==> src/rtl/onehot_enc_4to2.sv <==
// Registered 4-to-2 one-hot encoder with a valid/ready handshake on both sides.
// Recovers {en, a} from decoded select lines and flags codes that are not one-hot.
// A one-entry output register gives full throughput when the consumer keeps up.
// A saturating counter tracks how many accepted codes were multi-hot.
//
// Handshake: a transfer happens on a rising edge where valid && ready.
// The producer holds its payload stable until that edge.
// in_ready is combinational (!out_valid || out_ready), so a consume and a new
// accept may happen on the same edge.
module onehot_enc_4to2 #(
   parameter bit STRICT = 1'b1,
   parameter int CNT_W  = 8
) (
   input  logic             clk,
   input  logic             rst_n,
   input  logic             in_valid,
   output logic             in_ready,
   input  logic [3:0]       y_in,
   output logic             out_valid,
   input  logic             out_ready,
   output logic [1:0]       a_out,
   output logic             en_out,
   output logic             err_out,
   input  logic             cnt_clr,
   output logic [CNT_W-1:0] err_cnt
);

   localparam logic [CNT_W-1:0] CNT_MAX = '1;

   logic       accept;
   logic [3:0] y_m;
   logic [1:0] a_nxt;
   logic       en_nxt;
   logic       err_nxt;

   assign in_ready = !out_valid || out_ready;
   assign accept   = in_valid && in_ready;

   // Mask the code with in_valid so an undriven bus never reaches the encoder.
   assign y_m = in_valid ? y_in : 4'b0000;

   // Encode the masked code. Multi-hot handling depends on STRICT.
   always_comb begin
      a_nxt   = 2'b00;
      en_nxt  = 1'b0;
      err_nxt = 1'b0;
      case (y_m)
         4'b0000: begin
            a_nxt  = 2'b00;
            en_nxt = 1'b0;
         end
         4'b0001: begin
            a_nxt  = 2'b00;
            en_nxt = 1'b1;
         end
         4'b0010: begin
            a_nxt  = 2'b01;
            en_nxt = 1'b1;
         end
         4'b0100: begin
            a_nxt  = 2'b10;
            en_nxt = 1'b1;
         end
         4'b1000: begin
            a_nxt  = 2'b11;
            en_nxt = 1'b1;
         end
         default: begin
            // Two or more bits set. In lenient mode the highest set bit wins.
            // Any multi-hot code has a set bit at index 1 or above.
            err_nxt = 1'b1;
            if (STRICT) begin
               a_nxt  = 2'b00;
               en_nxt = 1'b0;
            end else begin
               en_nxt = 1'b1;
               if (y_m[3])      a_nxt = 2'b11;
               else if (y_m[2]) a_nxt = 2'b10;
               else             a_nxt = 2'b01;
            end
         end
      endcase
   end

   // Output register: load on accept, drop valid on a consume with no new accept.
   always_ff @(posedge clk or negedge rst_n) begin
      if (!rst_n) begin
         out_valid <= 1'b0;
         a_out     <= 2'b00;
         en_out    <= 1'b0;
         err_out   <= 1'b0;
      end else if (accept) begin
         out_valid <= 1'b1;
         a_out     <= a_nxt;
         en_out    <= en_nxt;
         err_out   <= err_nxt;
      end else if (out_ready) begin
         out_valid <= 1'b0;
      end
   end

   // Saturating error counter. It counts on accept, and a clear wins over an increment.
   always_ff @(posedge clk or negedge rst_n) begin
      if (!rst_n) begin
         err_cnt <= '0;
      end else if (cnt_clr) begin
         err_cnt <= '0;
      end else if (accept && err_nxt && (err_cnt != CNT_MAX)) begin
         err_cnt <= err_cnt + 1'b1;
      end
   end

endmodule
==> config.mk <==
export PLATFORM = ihp-sg13g2
export DESIGN_NAME = onehot_enc_4to2
export DESIGN_NICKNAME = d
export VERILOG_FILES = /design/src/rtl/onehot_enc_4to2.sv
export SDC_FILE = /design/constraint.sdc
export NUM_CORES = 1
export LEC_CHECK = 0
export BUFFER_PORTS_ARGS = -buffer_cell sg13g2_buf_2
export CORE_AREA = 18 18 81 84
export DETAILED_ROUTE_END_ITERATION = 16
export DIE_AREA = 0 0 99 102
export HOLD_SLACK_MARGIN = 0.08
export MAX_ROUTING_LAYER = Metal4
export PLACE_DENSITY = 0.6
export SLEW_MARGIN = 15
export SYNTH_ARGS = -nofsm -noshare
export SYNTH_HDL_FRONTEND = slang
export SYNTH_SLANG_ARGS = --single-unit
==> constraint.sdc <==
create_clock -name clk -period 1.1 [get_ports clk]
set_input_delay 0.22 -clock clk [delete_from_list [all_inputs] [get_ports clk]]
set_output_delay 0.22 -clock clk [all_outputs]
set_load 0.05 [all_outputs]
==> key figures, run 1 <==
Global route
  • Total GRT Usage: 4.90%
  • Metal3 usage: 5.35%
  • Initial antenna violation count: 0
  • Busiest grt layer: Metal2
  • Metal4 usage: 0%
  • Global route total overflow: 0
  • First-pass GRT wire length: 3970 um
  • Pin count of the biggest net entering global routing: 9
  • GRT Metal2 Usage: 9.21%
  • Vias in the first global route: 685

Worst setup path
  • Cell Chain, Critical Path: and4_1 > nand4_1 > nand3_1 > buf_4 > or3_2 > a21oi_1
  • Largest stage delay, worst path: 0.21 ns
  • Crit path launch type: register
  • WS Path Type: register to register
  • Reg2reg setup slack: 0.09 ns
  • Crit path max fanout: 8
  • WP data arrival: 1.07 ns
  • CP max-delay cell: dfrbpq_2
  • CP required: 1.16 ns
  • Crit. End Element: register

Synth
  • Top cell type's share of synthesized area: 50.1%
  • Ys Warns: 1
  • Synthesized flop and latch total: 13
  • Most frequent cell after synthesis: dfrbpq_1
  • Gate Count Post-Synth: 77
  • Sequential fraction of the synthesis area: 50.1%
  • Syn nets: 86
  • Main area contributors after synthesis: dfrbpq_1 (50%), o21ai_1 (6.4%), a21oi_1 (5.7%)
  • Mean Syn Cell Area: 16.5 um^2
  • Ys flop type: dfrbpq_1
  • Commonest cells post-synth: dfrbpq_1 (13), o21ai_1 (9), a21oi_1 (8)
  • Synthesized area: 1270 um^2
  • Yosys top cell by area: dfrbpq_1
  • Synth cell types: 23

STA
  • Max Fclk: 0.990 GHz
  • Final Setup Violations: 0
  • Slew Limit Fails: 0
  • Pins over their fanout limit: 0
  • Tmin final: 1.01 ns
  • Endpoints failing hold: 0
  • Period utilization: 91.8%
  • Slew HR: 93.2%
  • Final setup skew: 0.00717 ns
  • Slew at the pin with the worst max-slew slack: 0.171 ns

Route
  • Vias per inst: 5.43
  • DR vias: 668
  • Initial DRC count: 43
  • Metal3 wire length: 993 um
  • Metal4 wire len: 12 um
  • Antenna-violating nets left: 0
  • WL Metal2: 1440 um
  • Drt drc: 0
  • WL per Instance: 19.9 um
  • DRT Pass-1 Iters: 4
  • Post-Route WL: 2440 um

Die
  • Die Y: 102 um
  • Die area: 10,100 um^2
  • I/O pins: 23
  • N_taps: 0
  • Core Region: 4010 um^2
  • Rows: 17
  • Initial Utilization: 31.7%
  • Die width: 99 um

CTS
  • Clock transition at path regs: 0.08 ns
  • Num Clock Sinks: 13
  • Worst-skew pair later-pin latency: 0.17 ns
  • TritonCTS clock tree: built
  • Clock root cell: buf_2
  • H-tree depth reported by CTS: 1
  • CTS Buffer Depth: 2
  • Num CTS Buffers: 3

Finish
  • Area growth syn-to-layout: 31.1%
  • Antenna cells: 0
  • Fin nets: 133
  • Final core occ: 41.6%
  • Share of cells above drive strength 1: 30.1%

Placement
  • IO buf count: 22
  • HPWL Detailed: 1960 um
  • Final Wtd Congestion: 0.580

Hold path
  • Hold Path Class: input port to register

Status
  • Status: finished, final reports clean

Flow run
  • Max_cap viols: 0

Power
  • Max VDD drop: 2930 uV
  • Pwr Total: 989 uW
  • Leakage power: 152 nW
  • Power Density: 593 nW/um^2
## layout by cell type (no fill, tap or decap)
cell and count:
a21o_1 3, a21oi_1 8, a221oi_1 2, and2_1 2, and2_2 1, and4_1 2, buf_1 18, buf_2 27
buf_4 1, dfrbpq_1 8, dfrbpq_2 5, inv_1 8, mux2_1 1, nand2_1 4, nand2_2 2, nand3_1 4
nand3b_1 1, nand4_1 2, nor2_1 3, nor2b_1 2, nor3_1 1, nor4_1 1, o21ai_1 9, or3_1 4
or3_2 1, xnor2_1 1, xor2_1 2
## report_power, final
part	internal (mW)	switching, mW
Clock	0.0577	0.0960
Combinational	0.0596	0.102
Sequential	0.664	0.00965
Total	0.781	0.207
## registers in the layout, indices dropped and copies added (netlist names)
name / count
err_cnt: 8
en_out: 1
a_out: 2
err_out: 1
out_valid: 1
## critical path, delay by kind of cell (launching register included)
family | cells | cell delay (ns)
buf+inv | 1 | 0.12
flops | 1 | 0.21
compound gates | 1 | 0.05
simple gates | 4 | 0.52
## cells by family after synthesis
kind of cell | Yosys count | synth area share [%]
mux | 1 | 1.43
buf+inv | 8 | 4.14
compound gates | 22 | 17.4
xor+xnor | 3 | 3.42
simple gates | 30 | 23.5
flops | 13 | 50.1
## what timing repair did
item                       CTS  global route
resized for setup            0             4
hold buffers                 0             0
setup endpoints to repair    0             6
setup buffers                0             4
## cell type report
| cell class | count | area [um^2] |
|---|---|---|
| fill | 261 | 2340 |
| clock buffer | 3 | 27.2 |
| sequential | 13 | 646 |
| inverter | 7 | 38.1 |
| timing repair buffer | 43 | 363 |
| multi-input combinational | 56 | 588 |
| clock inverter | 1 | 5.44 |
## layer usage
metal	vias to the layer above	part of all wire (%)
Metal1	378	-
Metal4	0	0.49
Metal5	-	0
Metal3	6	41
Metal2	284	59
## stage by stage
step	std cells	setup TNS (ns)	hold slack, ns	cell area, um^2	setup WS, ns
after floorplan	77	0	0.273	1280	0.000109
after global placement	115	-0.0359	0.298	1590	-0.0239
after detailed placement	115	-0.0419	0.301	1590	-0.0271
after CTS	119	0	0.217	1630	0.0316
after global routing	123	-0.000831	0.202	1670	-0.000831
final	123	0	0.220	1670	0.0898
## worst paths after layout
| check | startpoint | cells after the start | end |
|---|---|---|---|
| setup / recovery | err_cnt[2]$_DFFE_PN0P_ | 6 | err_cnt[3]$_DFFE_PN0P_ |
| min in group asynchronous | rst_n | 1 | err_cnt[2]$_DFFE_PN0P_ |
| setup reg to reg | err_cnt[2]$_DFFE_PN0P_ | 6 | err_cnt[3]$_DFFE_PN0P_ |
| hold reg to reg | err_out$_DFFE_PN0P_ | 1 | err_out$_DFFE_PN0P_ |
| max in group asynchronous | rst_n | 2 | err_out$_DFFE_PN0P_ |
| hold / removal | cnt_clr | 2 | err_cnt[5]$_DFFE_PN0P_ |
Note: power is estimated with default switching activity, not from simulation.
==> run 2, diff against run 1 <==
==> constraint.sdc (replaced) <==
create_clock -name clk -period 1.1 [get_ports clk]
set_input_delay 0.055 -clock clk [delete_from_list [all_inputs] [get_ports clk]]
set_output_delay 0.055 -clock clk [all_outputs]
set_load 0.05 [all_outputs]
==> run 2 against run 1 <==
  * Sequential cell count unchanged
  * Via count decreased by 2.5%
  * Critical path depth down 1
  * Global-route usage is 0.19 points lower
  * Worst setup slack worse by 0.060 ns
  * Register-to-register slack got worse by 0.06 ns
  * Critical path type unchanged
  * Critical endpoint is now err_cnt[1]$_DFFE_PN0P_
  * Largest power group unchanged
==> key figures, run 2 (synthesis gave the netlist of run 1 again) <==
Global route
  • Vias in the first global route: 651
  • Metal3 usage: 4.46%
  • Pin count of the biggest net entering global routing: 9
  • Total GRT Usage: 4.71%
  • Busiest grt layer: Metal2
  • Global route total overflow: 0
  • Initial antenna violation count: 0
  • GRT Metal2 Usage: 9.73%
  • First-pass GRT wire length: 3880 um
  • Metal4 usage: 0%

Route
  • Vias per inst: 5.71
  • WL per Instance: 21.8 um
  • Initial DRC count: 20
  • Drt drc: 0
  • DRT Pass-1 Iters: 4
  • Post-Route WL: 2480 um
  • Antenna-violating nets left: 0
  • DR vias: 651

Finish
  • Most frequent cells in the layout: buf_2 (27), o21ai_1 (9), dfrbpq_1 (9), buf_1 (9), inv_1 (8)
  • Antenna cells: 0
  • Max reg flops: 8
  • Final core occ: 40.2%
  • Sequential cell area: 644 um^2
  • Layout Cells excl Fill: 114
  • Largest Register: err_cnt
  • Multi-input logic area: 597 um^2
  • Fin nets: 124
  • Most common cell after layout, fill and taps aside: buf_2
  • Area growth syn-to-layout: 26.7%
  • Share of cells above drive strength 1: 31.6%
  • Top flop regs: err_cnt (8), a_out (2)
  • FILL cells: 262

Worst setup path
  • CP max-delay cell: dfrbpq_2
  • WP data arrival: 1.12 ns
  • WS Path Type: register to register
  • Largest stage delay, worst path: 0.21 ns
  • Crit path launch type: register
  • Crit. End Element: register
  • Cell Chain, Critical Path: a221oi_1 > nand3_1 > buf_2 > or3_1 > a21oi_2
  • Delay-heaviest family, CP: simple AND/OR/NAND/NOR gates
  • CP required: 1.15 ns
  • Crit path max fanout: 5
  • CP bufs+invs: 1

Status
  • Status: finished, final reports clean

Die
  • I/O pins: 23
  • N_taps: 0
  • Die width: 99 um
  • Core Region: 4010 um^2
  • Die Y: 102 um
  • Die area: 10,100 um^2
  • Rows: 17
  • Initial Utilization: 31.7%

Placement
  • Final Wtd Congestion: 0.579
  • HPWL Detailed: 1920 um
  • # placed instances: 105
  • Setup WS pre-CTS: 0.00127 ns
  • IO buf count: 22

Power
  • Power Density: 610 nW/um^2
  • Pwr Total: 982 uW
  • Max VDD drop: 3870 uV
  • Leakage power: 156 nW

CTS
  • CTS Buffer Depth: 2
  • Clock transition at path regs: 0.08 ns
  • Clock root cell: buf_2
  • Num Clock Sinks: 13
  • H-tree depth reported by CTS: 1
  • Worst-skew pair later-pin latency: 0.17 ns
  • Num CTS Buffers: 3
  • TritonCTS clock tree: built

STA
  • Worst setup margin: 0.0297 ns
  • Unrepaired setup endpoints after global routing: yes
  • Endpoints failing hold: 0
  • Slew Limit Fails: 0
  • Period utilization: 97.3%
  • Final setup skew: 0.00375 ns
  • Tmin final: 1.07 ns
  • Slew HR: 92.3%
  • Final Setup Violations: 0
  • Max Fclk: 0.934 GHz
  • Slew at the pin with the worst max-slew slack: 0.194 ns
  • Pins over their fanout limit: 0

Flow run
  • Max_cap viols: 0

Hold path
  • Hold Path Class: input port to register
[run 2: cell types whose count changed in the layout (fill, tap and decap cells not counted)]
cell,change
dfrbpq_2,-1
buf_1,-9
a21oi_1,-2
and2_2,-1
dfrbpq_1,+1
buf_4,-1
a21oi_2,+2
and2_1,+1
dlygate4sd3_1,+1
[run 2: cell type report]
cell class,instances,area share [%]
flip-flops and latches,13,40.0
multi-input cells,56,37.0
repair buffers,34,18.6
inverters,7,2.36
clock buffers,3,1.69
clock inverters,1,0.338
[run 2: through the flow]
step	TNS [ns]	hold WS (ns)	area, um^2
after floorplan	0	0.108	1280
after global placement	0	0.242	1520
after detailed placement	0	0.242	1520
after CTS	0	0.0858	1570
after global routing	-0.0466	0.109	1610
final	0	0.0905	1610
[run 2: final timing paths]
kind / start / endpoint / slack, ns / cells past startpoint
setup reg to reg: out_valid$_DFFE_PN0P_ / err_cnt[1]$_DFFE_PN0P_ / 0.03 / 5
hold reg to reg: err_out$_DFFE_PN0P_ / err_out$_DFFE_PN0P_ / 0.32 / 1
setup / recovery: out_valid$_DFFE_PN0P_ / err_cnt[1]$_DFFE_PN0P_ / 0.03 / 5
min in group asynchronous: rst_n / err_cnt[2]$_DFFE_PN0P_ / 0.13 / 1
hold / removal: in_valid / out_valid$_DFFE_PN0P_ / 0.09 / 3
max in group asynchronous: rst_n / en_out$_DFFE_PN0P_ / 0.73 / 2
[run 2: per-layer routing]
layer	vias to the layer above	wire, um
Metal1	363	-
Metal2	276	1510
Metal3	12	931
Metal4	0	41
Metal5	-	0
[run 2: what timing repair did]
action	in CTS	in global routing
endpoints found under the setup margin	2	6
resized for setup	0	5
setup buffers	1	3
pin swaps	1	2
endpoints found under the hold margin	8	0
hold buffers	1	0
[run 2: worst register-to-register path, stage by stage, from the launching register on]
cell	delay, ns
dfrbpq_2	0.21
a221oi_1	0.20
nand3_1	0.18
buf_2	0.14
or3_1	0.15
a21oi_2	0.08
[run 2: power breakdown]
part | internal, mW | switching [mW]
logic | 0.0558 | 0.103
registers | 0.663 | 0.00828
clock network | 0.0576 | 0.0945
==> run 3, diff against run 2 <==
--- a/config.mk
+++ b/config.mk
@@ -9,9 +9,10 @@
 export CORE_AREA = 18 18 81 84
 export DETAILED_ROUTE_END_ITERATION = 16
 export DIE_AREA = 0 0 99 102
+export GPL_TIMING_DRIVEN = 0
 export HOLD_SLACK_MARGIN = 0.08
 export MAX_ROUTING_LAYER = Metal4
-export PLACE_DENSITY = 0.6
+export PLACE_DENSITY = 0.51
 export SLEW_MARGIN = 15
 export SYNTH_ARGS = -nofsm -noshare
 export SYNTH_HDL_FRONTEND = slang
==> run 3 against run 2 <==
  * Combinational power rose by 5%
  * Clock skew increased by 0.0036 ns
  * Via count is 0.46% lower
  * Wire length rose by 2.5%
  * Register-to-register slack lost 0.02 ns
  * Highest routed layer is now Metal3
  * Final cell count increased by 0.88%
  * Fmax down 1.5%
  * Non-clock buffer count increased by 1
  * Count of clock-buffer cells in the layout unchanged
  * Worst setup slack got worse by 0.017 ns
  * Global-route usage grew 0.49 points
  * Utilization is 1.1 points higher
==> key figures, run 3 (synthesis gave the netlist of run 1 again) <==
Die
  • I/O pins: 23
  • Die width: 99 um
  • Rows: 17
  • Core Region: 4010 um^2
  • Die area: 10,100 um^2
  • Initial Utilization: 31.7%
  • N_taps: 0
  • Die Y: 102 um

Global route
  • Initial antenna violation count: 0
  • Global route total overflow: 0
  • First-pass GRT wire length: 4120 um
  • Pin count of the biggest net entering global routing: 9
  • Vias in the first global route: 695
  • Total GRT Usage: 5.20%

CTS
  • Num Clock Sinks: 13
  • Clock root cell: buf_2
  • TritonCTS clock tree: built
  • Worst-skew pair later-pin latency: 0.18 ns
  • H-tree depth reported by CTS: 1
  • Num CTS Buffers: 3
  • CTS Buffer Depth: 2
  • Clock transition at path regs: 0.08 ns

Finish
  • Antenna cells: 0
  • Share of cells above drive strength 1: 32.2%
  • Most frequent cells in the layout: buf_2 (25), o21ai_1 (9), inv_1 (8), dfrbpq_1 (8), buf_1 (8)
  • Area growth syn-to-layout: 30.1%
  • FILL cells: 256
  • Largest Register: err_cnt
  • Fin nets: 125
  • Most common cell after layout, fill and taps aside: buf_2
  • Layout Cells excl Fill: 115
  • Max reg flops: 8
  • Top flop regs: err_cnt (8), a_out (2)
  • Post-Layout Inst Area: 1650 um^2

Placement
  • # placed instances: 102
  • Cell Area, Placed: 1500 um^2
  • HPWL Detailed: 1990 um
  • Final Wtd Congestion: 0.591
  • IO buf count: 22
  • Setup WS pre-CTS: -0.101 ns

Route
  • Vias per inst: 5.63
  • DRT Pass-1 Iters: 2
  • Drt drc: 0
  • Post-Route WL: 2550 um
  • Initial DRC count: 39
  • DR vias: 648
  • Antenna-violating nets left: 0
  • WL per Instance: 22.1 um

STA
  • Slew at the pin with the worst max-slew slack: 0.248 ns
  • Max Fclk: 0.920 GHz
  • Final setup skew: 0.00738 ns
  • Slew HR: 90.1%
  • Endpoints failing hold: 0
  • Unrepaired setup endpoints after global routing: yes
  • Final Setup Violations: 0
  • Tmin final: 1.09 ns
  • Pins over their fanout limit: 0
  • Slew Limit Fails: 0
  • Period utilization: 98.8%
  • Worst setup margin: 0.0131 ns

Worst setup path
  • Crit. End Element: register
  • CP required: 1.16 ns
  • WP data arrival: 1.15 ns
  • Crit path launch type: register
  • Crit path max fanout: 8
  • WS Path Type: register to register

Flow run
  • Max_cap viols: 0

Power
  • Clk pwr share: 15.5%
  • Combinational share of power: 16.7%
  • Seq pwr share: 67.8%
  • Power Density: 601 nW/um^2
  • NetSw: 209 uW
  • Leakage power: 155 nW
  • Max VDD drop: 2320 uV
  • Internal: 786 uW
  • Sw frac: 21.0%

Status
  • Status: finished, final reports clean

Hold path
  • Hold Path Class: input port to register
[run 3: final cells by class]
cell class	count	area [um^2]	area share, %
clock buffers	3	27.2	1.64
plain buffers	1	14.5	0.877
inverters	7	38.1	2.30
multi-input cells	56	593	35.9
clock inverters	1	5.44	0.329
flip-flops and latches	13	646	39.0
repair buffers	34	330	20.0
[run 3: metal layers]
layer | global-route usage, % | wire length, um
Metal2 | 8.56 | 1320
Metal3 | 6.65 | 1230
Metal4 | 0 | 0
Metal5 | - | 0
[run 3: timing repair]
action | 4_1_cts | 5_1_grt
setup endpoints to repair | 5 | 6
pin swaps | 3 | 4
resized for setup | 4 | 3
hold endpoints to repair | 9 | 1
setup buffers | 3 | 3
hold buffers | 2 | 1
[run 3: worst paths after layout]
check	depth (start not counted)	from	end	slack [ns]
worst max-delay path	6	out_valid$_DFFE_PN0P_	err_cnt[2]$_DFFE_PN0P_	0.01
worst min-delay path	3	y_in[0]	a_out[0]$_DFFE_PN0P_	0.14
worst max register to register	6	out_valid$_DFFE_PN0P_	err_cnt[2]$_DFFE_PN0P_	0.01
worst min register to register	1	a_out[0]$_DFFE_PN0P_	a_out[0]$_DFFE_PN0P_	0.32
max in group asynchronous	2	rst_n	a_out[0]$_DFFE_PN0P_	0.75
min in group asynchronous	2	rst_n	err_cnt[4]$_DFFE_PN0P_	0.23
[run 3: stage by stage]
step                hold slack (ns)  setup TNS [ns]  power [mW]  util [%]
floorplan                     0.108               0       0.777         -
global placement              0.245               0       0.833      36.9
detailed placement            0.247          -0.455       0.837      37.5
CTS                          0.0839               0       0.994      39.9
global route                  0.130          -0.440        1.04      41.3
finish                        0.138               0       0.995      41.3
[run 3: worst max-delay path, cell delays in order, from the launching register on]
cell and delay, ns:
dfrbpq_2 0.21, a221oi_1 0.21, nand3_1 0.15, buf_4 0.11, buf_8 0.08, or3_1 0.15, a21oi_2 0.07
[run 3: power groups by stage]
stage	sequential, mW	clock (mW)	combinational (mW)
after floorplan	0.728	0	0.0486
after global placement	0.686	0	0.147
after detailed placement	0.686	0	0.151
after CTS	0.674	0.160	0.159
after global routing	0.674	0.183	0.180
final	0.675	0.154	0.166
